<file path="src/rtl/uart_pkg.sv">
// rtl/uart_pkg.sv - shared UART constants and transmitter state type (PARITY state under UART_TX_PARITY_EN)
package uart_pkg;

  localparam int   UART_DATA_W    = 8;
  localparam logic UART_START_BIT = 1'b0;
  localparam logic UART_STOP_BIT  = 1'b1;

`ifdef UART_TX_PARITY_EN
  typedef enum logic [2:0] {
    IDLE   = 3'd0,
    START  = 3'd1,
    DATA   = 3'd2,
    PARITY = 3'd3,
    STOP   = 3'd4
  } uart_tx_state_t;

  // Even parity: the transmitted parity bit makes the total count of ones even.
  function automatic logic uart_even_parity(input logic [UART_DATA_W-1:0] b);
    return ^b;
  endfunction
`else
  typedef enum logic [1:0] {
    IDLE  = 2'd0,
    START = 2'd1,
    DATA  = 2'd2,
    STOP  = 2'd3
  } uart_tx_state_t;
`endif

endpackage

</file>
<file path="src/rtl/uart_baud_tick.sv">
// rtl/uart_baud_tick.sv - baud counter emitting a one-cycle bit_done pulse at the last cycle of each bit
module uart_baud_tick #(
  parameter int CLKS_PER_BIT = 1
) (
  input  logic clk_i,
  input  logic rst_ni,
  input  logic clear_i,
  output logic bit_done_o
);

  if (CLKS_PER_BIT == 1) begin : g_unit
    // Every cycle is a whole bit, so no counter is needed.
    logic unused_ok;
    assign unused_ok  = clk_i ^ rst_ni ^ clear_i;
    assign bit_done_o = 1'b1;
  end else begin : g_count
    localparam int CW = $clog2(CLKS_PER_BIT);
    localparam logic [CW-1:0] LAST = CW'(CLKS_PER_BIT - 1);

    logic [CW-1:0] cnt_q, cnt_d;

    // Count within the bit; wrap after the last cycle, hold at zero while cleared.
    always_comb begin
      cnt_d = cnt_q;
      if (clear_i) begin
        cnt_d = '0;
      end else if (cnt_q == LAST) begin
        cnt_d = '0;
      end else begin
        cnt_d = cnt_q + 1'b1;
      end
    end

    // Counter register.
    always_ff @(posedge clk_i or negedge rst_ni) begin
      if (!rst_ni) begin
        cnt_q <= '0;
      end else begin
        cnt_q <= cnt_d;
      end
    end

    assign bit_done_o = (cnt_q == LAST);
  end

endmodule

</file>
<file path="src/rtl/uart_tx.sv">
// rtl/uart_tx.sv - UART transmitter: one-entry holding register, 8N1 framing, optional even parity via UART_TX_PARITY_EN
module uart_tx
  import uart_pkg::*;
#(
  parameter int CLKS_PER_BIT = 1
) (
  input  logic                   clock,
  input  logic                   reset,
  input  logic [UART_DATA_W-1:0] data,
  input  logic                   data_valid,
  output logic                   data_ready,
  output logic                   serial_out,
  output logic                   busy
);

  uart_tx_state_t         state_q, state_d;
  logic [UART_DATA_W-1:0] hold_q, hold_d;
  logic                   hold_full_q, hold_full_d;
  logic [UART_DATA_W-1:0] shift_q, shift_d;
  logic [2:0]             bit_cnt_q, bit_cnt_d;
  logic                   serial_q, serial_d;
  logic                   load;
  logic                   bit_done;
`ifdef UART_TX_PARITY_EN
  logic                   parity_q, parity_d;
`endif

  uart_baud_tick #(
    .CLKS_PER_BIT(CLKS_PER_BIT)
  ) u_baud (
    .clk_i      (clock),
    .rst_ni     (reset),
    .clear_i    (state_q == IDLE),
    .bit_done_o (bit_done)
  );

  // Next state, holding-register handshake, shifting and the registered line value.
  always_comb begin
    state_d     = state_q;
    hold_d      = hold_q;
    hold_full_d = hold_full_q;
    shift_d     = shift_q;
    bit_cnt_d   = bit_cnt_q;
    serial_d    = UART_STOP_BIT;
    load        = 1'b0;
`ifdef UART_TX_PARITY_EN
    parity_d    = parity_q;
`endif

    // Accept only into an empty holding register; a draining register never accepts on the same edge.
    if (data_valid && !hold_full_q) begin
      hold_d      = data;
      hold_full_d = 1'b1;
    end

    case (state_q)
      IDLE: begin
        if (hold_full_q) load = 1'b1;
      end
      START: begin
        bit_cnt_d = '0;
        if (bit_done) state_d = DATA;
      end
      DATA: begin
        if (bit_done) begin
          shift_d = shift_q >> 1;
          if (bit_cnt_q == 3'd7) begin
            bit_cnt_d = '0;
`ifdef UART_TX_PARITY_EN
            state_d   = PARITY;
`else
            state_d   = STOP;
`endif
          end else begin
            bit_cnt_d = bit_cnt_q + 3'd1;
          end
        end
      end
`ifdef UART_TX_PARITY_EN
      PARITY: begin
        if (bit_done) state_d = STOP;
      end
`endif
      STOP: begin
        if (bit_done) begin
          // A byte waiting at the end of the stop bit starts immediately, with no idle gap.
          if (hold_full_q) load = 1'b1;
          else             state_d = IDLE;
        end
      end
      default: state_d = IDLE;
    endcase

    if (load) begin
      state_d     = START;
      shift_d     = hold_q;
      hold_full_d = 1'b0;
      bit_cnt_d   = '0;
`ifdef UART_TX_PARITY_EN
      parity_d    = uart_even_parity(hold_q);
`endif
    end

    // The line is registered, so it is driven from the state being entered.
    case (state_d)
      START:   serial_d = UART_START_BIT;
      DATA:    serial_d = shift_d[0];
`ifdef UART_TX_PARITY_EN
      PARITY:  serial_d = parity_d;
`endif
      default: serial_d = UART_STOP_BIT;
    endcase
  end

  // State register; reset aborts any frame and discards the held byte.
  always_ff @(posedge clock or negedge reset) begin
    if (!reset) begin
      state_q     <= IDLE;
      hold_q      <= '0;
      hold_full_q <= 1'b0;
      shift_q     <= '0;
      bit_cnt_q   <= '0;
      serial_q    <= UART_STOP_BIT;
`ifdef UART_TX_PARITY_EN
      parity_q    <= 1'b0;
`endif
    end else begin
      state_q     <= state_d;
      hold_q      <= hold_d;
      hold_full_q <= hold_full_d;
      shift_q     <= shift_d;
      bit_cnt_q   <= bit_cnt_d;
      serial_q    <= serial_d;
`ifdef UART_TX_PARITY_EN
      parity_q    <= parity_d;
`endif
    end
  end

  assign data_ready = !hold_full_q;
  assign serial_out = serial_q;
  assign busy       = (state_q != IDLE);

endmodule

</file>
<file path="config.mk">
export PLATFORM = ihp-sg13g2
export DESIGN_NAME = uart_tx
export DESIGN_NICKNAME = d
export VERILOG_FILES = /design/src/rtl/uart_pkg.sv /design/src/rtl/uart_baud_tick.sv /design/src/rtl/uart_tx.sv
export SDC_FILE = /design/constraint.sdc
export NUM_CORES = 1
export LEC_CHECK = 0
export BUFFER_PORTS_ARGS = -buffer_cell sg13g2_buf_2
export CAP_MARGIN = 40
export CORE_MARGIN = 20
export CORE_UTILIZATION = 40
export DETAILED_ROUTE_END_ITERATION = 12
export PLACE_DENSITY = 0.6
export SYNTH_ARGS = -nofsm -noshare
export SYNTH_HDL_FRONTEND = slang
export SYNTH_HIERARCHICAL = 1
export SYNTH_SLANG_ARGS = --single-unit
export TNS_END_PERCENT = 30
</file>
<file path="constraint.sdc">
create_clock -name clock -period 1.2 [get_ports clock]
set_input_delay 0.24 -clock clock [delete_from_list [all_inputs] [get_ports clock]]
set_output_delay 0.24 -clock clock [all_outputs]
set_load 0.05 [all_outputs]
</file>
==> impl_metrics.yaml, run 1 <==
final_layout:
  fin_area_um2: 2150
  multiInputGateArea_um2: 689
  area_delta_synth_final_pct: 5.42
  antenna_cells: 0
  fill_cells: 289
  sequential_cell_area_um2: 1130
  final_cell_count_no_fill: 123
  finish.net_count: 135
  final_layout_size_suffix_gt1_frac: 0.228
synth:
  syn_nets: 112
  ys.warnings.count: 4
  post_synth_instance_area_um2: 2040
  synthesis.area_per_instance_um2: 20.2
  gate_count_after_technology_mapping: 101
timing:
  drv_slew: 0
  headroom_to_the_max_slew_limit: 0.904
  max_freq_mhz: 933
  finalWorstSetupSlack_ns: 0.128
  fin_tns_setup_ns: 0
  fin_worst_skew_ns: 0.00331
  min_period_over_period: 0.894
  period_minus_slack_ns: 1.07
  setup_viol_count_final: 0
  max_slew.worst_pin.slew_ns: 0.241
  rsz0062_at_grt: "no"
  final_hold_viol_count: 0
  drv_fanout: 0
power_and_ir_drop:
  design_power_total_uw: 2790
  internal_power_uw: 2050
  powerDensity_nw_per_um2: 1290
  net-switching-power_uw: 740
  net_switching_share_of_the_total_power: 0.265
  total_leakage_power_uw: 0.178
  power.combinational.fraction: 0.280
  clockPowerShare: 0.113
  seq_power_share: 0.606
  ir_drop_mv: 12.5
routing:
  vias: 747
  postRouteWirelength_mm: 2.96
  drt-pass1-iter-count: 3
  detail_route.vias_per_cell: 6.07
  route.detailed.drc: 0
  detail-route-antenna-nets: 0
  drt_first_iter_violations: 19
  avg_wl_per_cell_um: 24.1
worst_setup_path:
  critical_path.slowest_cell: "dfrbpq_1"
  worstPathCellList: "nand3_1 > a21oi_2 > buf_1 > a22oi_1 > o21ai_1"
  critPathArrivalTime_ns: 1.13
  crit_required_ns: 1.26
  timing.setup.critical_path_class: "reg -> reg"
  buffers_and_inverters_on_the_worst_path: 1
  crit_path_capture_type: "register"
  cp-start-kind: "register"
  critical_path.max_stage_delay_ns: 0.33
  crit_family: "flip-flops"
  path_max_fanout: 8
placement:
  gp_routability_congestion: 0.491
  dp_slack_ns: 0.148
  placed_cell_area_um2: 2080
  place_inst: 117
  port_buffers: 13
  place_hpwl_mm: 2.24
clocking:
  clock_sinks: 23
  post_cts_hold_buffer_count: 0
  cts_root_buf: "buf_4"
  tritoncts_clock_tree: "built"
  clock_tree.buffer_depth: 2
  cts_setup_buffers: 0
  htree_num_levels: 2
  cts.reportedPaths.clkPinSlew_ns: 0.04
  cts-buffers-inserted: 5
  clock_latency_ns: 0.19
  cts_resized: 0
floorplan:
  fp.dieH_um: 111
  die_w_um: 111
  floorplan.core_area_um2: 4830
  nWellTaps: 0
  pin_count: 14
  start_util: 0.423
  floorplan.rows: 18
  floorplan.die_area_um2: 12400
outcome:
  outcome: "finished clean"
global_routing:
  grt_util_metal3: 0.0637
  grt_util_all_layers: 0.0365
  via_count_of_the_first_global_routing_pass: 778
  globalRoute.busiestLayer: "Metal2"
  grt.overflow.total: 0
  grt_first_pass_wirelength_mm: 4.82
  groute.layer.metal4.usage: 0
  grt_start_max_net_pins: 9
  grt_antenna_before_repair: 0
  metal2_usage: 0.0848
min_path:
  timing.hold.worst.class: "in -> reg"
flow_run:
  max_capacitance_violation_total: 0
routing by layer:
layer   vias up  wire length, um
Metal1      402                -
Metal2      335             1530
Metal3       10             1400
Metal4        0               38
Metal5        -                0
cell usage in the layout, fill, tap and decap left out:
cell type,instances
buf_4,5
nor3_2,1
inv_1,10
mux2_1,9
inv_8,1
o21ai_1,14
nand2b_2,1
inv_2,1
nor3_1,1
tiehi,1
nor2_1,1
a21oi_2,2
mux2_2,1
a21oi_1,2
buf_2,14
or2_2,1
nor2_2,1
nand3_1,2
or2_1,3
buf_1,7
xnor2_1,2
a22oi_1,7
dfrbpq_1,23
and2_1,2
nand4_1,1
nand3b_1,1
a21o_1,1
nand2_1,8
power groups by stage:
stage / registers [uW] / logic [uW] / clock network, uW
6_report: 1690 / 781 / 316
5_1_grt: 1730 / 870 / 359
4_1_cts: 1690 / 793 / 329
3_5_place_dp: 1710 / 779 / 0
3_3_place_gp: 1700 / 778 / 0
2_1_floorplan: 1640 / 856 / 0
registers in the layout (all words and copies together), names as in the netlist:
signal / flops
bit_cnt_q: 3
hold_full_q: 1
hold_q: 8
serial_out: 1
shift_q: 8
state_q: 2
metrics by stage:
step,hold slack [ns],utilization
floorplan,0.262,-
global placement,0.279,0.429
detailed placement,0.280,0.429
CTS,0.229,0.446
global route,0.221,0.446
finish,0.237,0.446
final timing paths:
kind / end / from / cells after the start / slack, ns
max: shift_q[2] / state_q[1] / 5 / 0.13
min: hold_q[7] / data[7] / 2 / 0.24
max reg2reg: shift_q[2] / state_q[1] / 5 / 0.13
min reg2reg: shift_q[7] / hold_q[7] / 2 / 0.29
max in group asynchronous: hold_full_q / reset / 2 / 0.64
min in group asynchronous: hold_q[7] / reset / 1 / 0.26
area by class of cell:
| type | count | share of cell area |
|---|---|---|
| Timing Repair Buffer | 21 | 0.0826 |
| Multi-Input combinational cell | 61 | 0.320 |
| Tie cell | 1 | 0.00337 |
| Sequential cell | 23 | 0.523 |
| Inverter | 11 | 0.0345 |
| Clock buffer | 5 | 0.0337 |
| Clock inverter | 1 | 0.00253 |
(Power assumes the default switching activity.)
==> run 2, diff against run 1 <==
--- a/config.mk
+++ b/config.mk
@@ -8,9 +8,9 @@
 export BUFFER_PORTS_ARGS = -buffer_cell sg13g2_buf_2
 export CAP_MARGIN = 40
 export CORE_MARGIN = 20
-export CORE_UTILIZATION = 40
+export CORE_UTILIZATION = 42
 export DETAILED_ROUTE_END_ITERATION = 12
-export PLACE_DENSITY = 0.6
+export PLACE_DENSITY = 0.62
 export SYNTH_ARGS = -nofsm -noshare
 export SYNTH_HDL_FRONTEND = slang
 export SYNTH_HIERARCHICAL = 1
==> run 2 against run 1 <==
  * Hold slack worse by 0.010 ns
  * Maximum frequency decreased by 0.97%
  * Core utilization rose by 3.0 points
  * Die area shrank 3.1%
  * Non-clock buffer count fell by 2
  * Sequential share of layout area rose by 1.1 points
  * First-iteration DRC count increased by 32%
  * Via count is 0.54% higher
  * Setup slack got worse by 0.010 ns
==> impl_metrics.yaml, run 2 (synthesized netlist as in run 1, its figures left out) <==
global_routing:
  grt_util_all_layers: 0.0368
  grt_start_max_net_pins: 9
  grt_first_pass_wirelength_mm: 4.83
  via_count_of_the_first_global_routing_pass: 787
  grt_antenna_before_repair: 0
  grt.overflow.total: 0
min_path:
  timing.hold.worst.class: "in -> reg"
  hold_depth: 2
timing:
  final_hold_viol_count: 0
  drv_fanout: 0
  finalWorstSetupSlack_ns: 0.117
  headroom_to_the_max_slew_limit: 0.899
  period_minus_slack_ns: 1.08
  min_period_over_period: 0.902
  drv_slew: 0
  fin_tns_setup_ns: 0
  setup_viol_count_final: 0
  max_freq_mhz: 924
  max_slew.worst_pin.slew_ns: 0.254
  rsz0062_at_grt: "no"
  fin_worst_skew_ns: 0.00264
worst_setup_path:
  worstRegToRegCells: 5
  path_max_fanout: 8
  critPathArrivalTime_ns: 0.84
  critical_path.max_stage_delay_ns: 0.33
  critical_path.slowest_cell: "dfrbpq_1"
  timing.setup.critical_path_class: "reg -> out"
  crit_path_capture_type: "output port"
  cp-start-kind: "register"
  worstPathCellList: "or2_2 > buf_2"
  crit_required_ns: 0.96
final_layout:
  final_layout_size_suffix_gt1_frac: 0.223
  sequential_cell_area_um2: 1130
  mostFrequentLayoutCell: "dfrbpq_1"
  reg.largest.list: "hold_q x8, shift_q x8, bit_cnt_q x3"
  top_library_cells_by_usage_in_the_layout_fill_and_taps_aside: "dfrbpq_1, buf_2, o21ai_1, inv_1, mux2_1"
  finish.net_count: 133
  area_delta_synth_final_pct: 3.29
  antenna_cells: 0
  final_cell_count_no_fill: 121
  multiInputGateArea_um2: 689
  fill_cells: 270
clocking:
  tritoncts_clock_tree: "built"
  cts_setup_buffers: 0
  post_cts_hold_buffer_count: 0
  cts_resized: 0
  cts_root_buf: "buf_2"
  cts-buffers-inserted: 5
  clock_latency_ns: 0.20
  htree_num_levels: 2
  clock_tree.buffer_depth: 2
  cts.reportedPaths.clkPinSlew_ns: 0.07
  clock_sinks: 23
placement:
  gp_routability_congestion: 0.473
  place_hpwl_mm: 2.22
  dp_slack_ns: 0.133
  place_inst: 115
  port_buffers: 13
flow_run:
  max_capacitance_violation_total: 0
floorplan:
  pin_count: 14
  floorplan.rows: 17
  floorplan.die_area_um2: 12000
  fp.dieH_um: 110
  start_util: 0.460
  die_w_um: 110
  floorplan.core_area_um2: 4440
  nWellTaps: 0
routing:
  postRouteWirelength_mm: 2.90
  detail_route.vias_per_cell: 6.21
  route.detailed.drc: 0
  drt-pass1-iter-count: 4
  avg_wl_per_cell_um: 23.9
  detail-route-antenna-nets: 0
  drt_first_iter_violations: 25
  vias: 751
outcome:
  outcome: "finished clean"
power_and_ir_drop:
  powerDensity_nw_per_um2: 1280
  ir_drop_mv: 6.93
  total_leakage_power_uw: 0.154
==> run 2: changes by cell type in the layout (fill, tap and decap cells not counted) <==
cell / change
buf_1: -1
buf_4: -5
buf_2: +4
==> run 2: cell type report <==
type / count / area share
Sequential cell: 23 / 0.534
Multi-Input combinational cell: 61 / 0.327
Timing Repair Buffer: 19 / 0.0765
Inverter: 11 / 0.0353
Clock buffer: 5 / 0.0215
Tie cell: 1 / 0.00344
Clock inverter: 1 / 0.00258
==> run 2: critical path, delay by kind of cell, from the launching register on <==
kind                   cells  cell delay [ns]
DFF                        1             0.33
and+or+nand+nor            1             0.17
buffers and inverters      1             0.15
==> run 2: final timing paths <==
kind,slack [ns],to,start
max,0.12,busy,state_q[1]
min,0.23,hold_q[5],data[5]
max reg2reg,0.12,shift_q[2],state_q[1]
min reg2reg,0.31,shift_q[7],hold_q[7]
max in group asynchronous,0.64,bit_cnt_q[0],reset
min in group asynchronous,0.28,shift_q[3],reset
==> run 2: metrics by stage <==
step                      hold slack, ns  utilization  total power [uW]  area [um2]
final                              0.227        0.475              2700        2110
after global routing               0.198        0.475              2860        2110
after CTS                          0.214        0.475              2720        2110
after detailed placement           0.285        0.464              2480        2060
after global placement             0.291        0.464              2470        2060
after floorplan                    0.262            -              2490        2040
==> run 2: where the power goes <==
part           internal (uW)  switching (uW)
clock network           85.9             156
registers               1520             165
logic                    357             413
==> run 2: routing by layer <==
| layer | vias to the layer above | track usage | wire, um |
|---|---|---|---|
| Metal5 | - | 0 | 0 |
| Metal2 | 345 | 0.0861 | 1420 |
| Metal4 | 0 | 0 | 22 |
| Metal1 | 400 | - | - |
| Metal3 | 6 | 0.0638 | 1450 |
==> run 3, diff against run 2 <==
==> constraint.sdc (replaced) <==
create_clock -name clock -period 1 [get_ports clock]
set_input_delay 0.2 -clock clock [delete_from_list [all_inputs] [get_ports clock]]
set_output_delay 0.2 -clock clock [all_outputs]
set_load 0.05 [all_outputs]
==> run 3 against run 2 <==
  * Register-to-register slack got worse by 0.04 ns
  * Sequential cell count unchanged
  * Largest cell class unchanged
  * Sequential share of layout area decreased by 1.7 points
  * Critical endpoint is now shift_q[3]
  * Clock skew increased by 0.0050 ns
  * Setup slack got worse by 0.042 ns
  * Highest routed layer unchanged
  * Hold slack got worse by 0.035 ns
  * Cell area increased by 3.3%
  * Final cell count increased by 5.8%
==> impl_metrics.yaml, run 3 (synthesized netlist as in run 1, its figures left out) <==
floorplan:
  pin_count: 14
  fp.dieH_um: 110
  start_util: 0.460
  floorplan.core_area_um2: 4440
  die_w_um: 110
  nWellTaps: 0
  floorplan.die_area_um2: 12000
  floorplan.rows: 17
global_routing:
  grt_start_max_net_pins: 9
  grt_util_all_layers: 0.0370
  grt.overflow.total: 0
  grt_antenna_before_repair: 0
  grt_first_pass_wirelength_mm: 4.83
  via_count_of_the_first_global_routing_pass: 821
worst_setup_path:
  critPathArrivalTime_ns: 0.99
  cp-start-kind: "register"
  worstPathCellList: "buf_4 > inv_8 > nor3_2 > buf_1 > a22oi_1 > o21ai_1"
  critical_path.slowest_cell: "dfrbpq_1"
  crit_family: "buffers and inverters"
  worst-r2r-setup-slack_ns: 0.08
  crit_path_capture_type: "register"
  buffers_and_inverters_on_the_worst_path: 3
  worstReg2RegStart: "state_q[1]"
  crit_required_ns: 1.06
  path_max_fanout: 5
  critical_path.max_stage_delay_ns: 0.23
  timing.setup.critical_path_class: "reg -> reg"
  critical_path.startpoint: "state_q[1]"
timing:
  finalWorstSetupSlack_ns: 0.0754
  rsz0062_at_grt: "no"
  headroom_to_the_max_slew_limit: 0.900
  setup_viol_count_final: 0
  drv_slew: 0
  max_slew.worst_pin.slew_ns: 0.252
  drv_fanout: 0
  fin_worst_skew_ns: 0.00766
  max_freq_mhz: 1080
  period_minus_slack_ns: 0.925
  fin_tns_setup_ns: 0
  whs_ns: 0.192
  min_period_over_period: 0.925
  final_hold_viol_count: 0
final_layout:
  fill_cells: 254
  final_core_utilization: 0.491
  multiInputGateArea_um2: 691
  final_layout_size_suffix_gt1_frac: 0.266
  finish.net_count: 140
  area_delta_synth_final_pct: 6.66
  reg.largest.list: "hold_q x8, shift_q x8, bit_cnt_q x3"
  antenna_cells: 0
  sequential_cell_area_um2: 1130
  top_library_cells_by_usage_in_the_layout_fill_and_taps_aside: "dfrbpq_1, buf_2, o21ai_1, inv_1, mux2_1"
power_and_ir_drop:
  clockPowerShare: 0.084
  powerDensity_nw_per_um2: 1540
  net_switching_share_of_the_total_power: 0.274
  internal_power_uw: 2430
  net-switching-power_uw: 917
  power.combinational.fraction: 0.322
  design_power_total_uw: 3350
  total_leakage_power_uw: 0.154
  ir_drop_mv: 10.8
  seq_power_share: 0.594
placement:
  gp_routability_congestion: 0.473
  dp_slack_ns: 0.0655
  place_hpwl_mm: 2.31
  port_buffers: 13
clocking:
  clock_sinks: 23
  cts_root_buf: "buf_2"
  clock_latency_ns: 0.20
  htree_num_levels: 2
  tritoncts_clock_tree: "built"
  post_cts_hold_buffer_count: 0
  cts-buffers-inserted: 5
  cts.reportedPaths.clkPinSlew_ns: 0.06
  clock_tree.buffer_depth: 2
routing:
  postRouteWirelength_mm: 3.07
  avg_wl_per_cell_um: 24.0
  drt_first_iter_violations: 38
  metal4_wirelength_from_detailed_routing_um: 58
  route.metal3.wl_mm: 1.39
  drt-metal2-wl_mm: 1.62
  detail_route.vias_per_cell: 5.95
  vias: 761
  route.detailed.drc: 0
  detail-route-antenna-nets: 0
  drt-pass1-iter-count: 4
outcome:
  outcome: "finished clean"
flow_run:
  max_capacitance_violation_total: 0
min_path:
  timing.hold.worst.class: "in -> reg"
  holdCritStartpoint: "data[4]"
==> run 3: routing by layer <==
layer	part of all wire	track usage	vias up
Metal1	-	-	412
Metal2	0.53	0.0900	339
Metal3	0.45	0.0614	10
Metal4	0.019	0	0
Metal5	0	0	-
==> run 3: cell type report <==
class,count,area share
inverters,11,0.0341
clock buffers,5,0.0208
multi-input cells,61,0.317
clock inverters,1,0.00250
repair buffers,26,0.105
tie cells,1,0.00333
flip-flops and latches,23,0.517
==> run 3: power groups by stage <==
stage	sequential [uW]	clock, uW	combinational [uW]
floorplan	1960	0	1030
global placement	2000	0	979
detailed placement	2010	0	1010
CTS	1990	293	1020
global route	2020	323	1190
finish	1990	282	1080
==> run 3: through the flow <==
step	instances	instance area [um2]
global route	128	2180
detailed placement	118	2090
CTS	124	2140
finish	128	2180
floorplan	101	2040
global placement	118	2090
==> run 3: what timing repair did <==
item | CTS | global route
setup buffers | 0 | 4
resized for setup | 0 | 3
endpoints found under the hold margin | 0 | 0
setup endpoints to repair | 0 | 7
==> run 3: path summary, 6_finish.rpt <==
check,endpoint,cells after the start
worst max register to register,shift_q[3],6
worst max-delay path,shift_q[3],6
worst min-delay path,hold_q[4],2
min in group asynchronous,state_q[0],1
max in group asynchronous,state_q[1],2
worst min register to register,shift_q[7],2
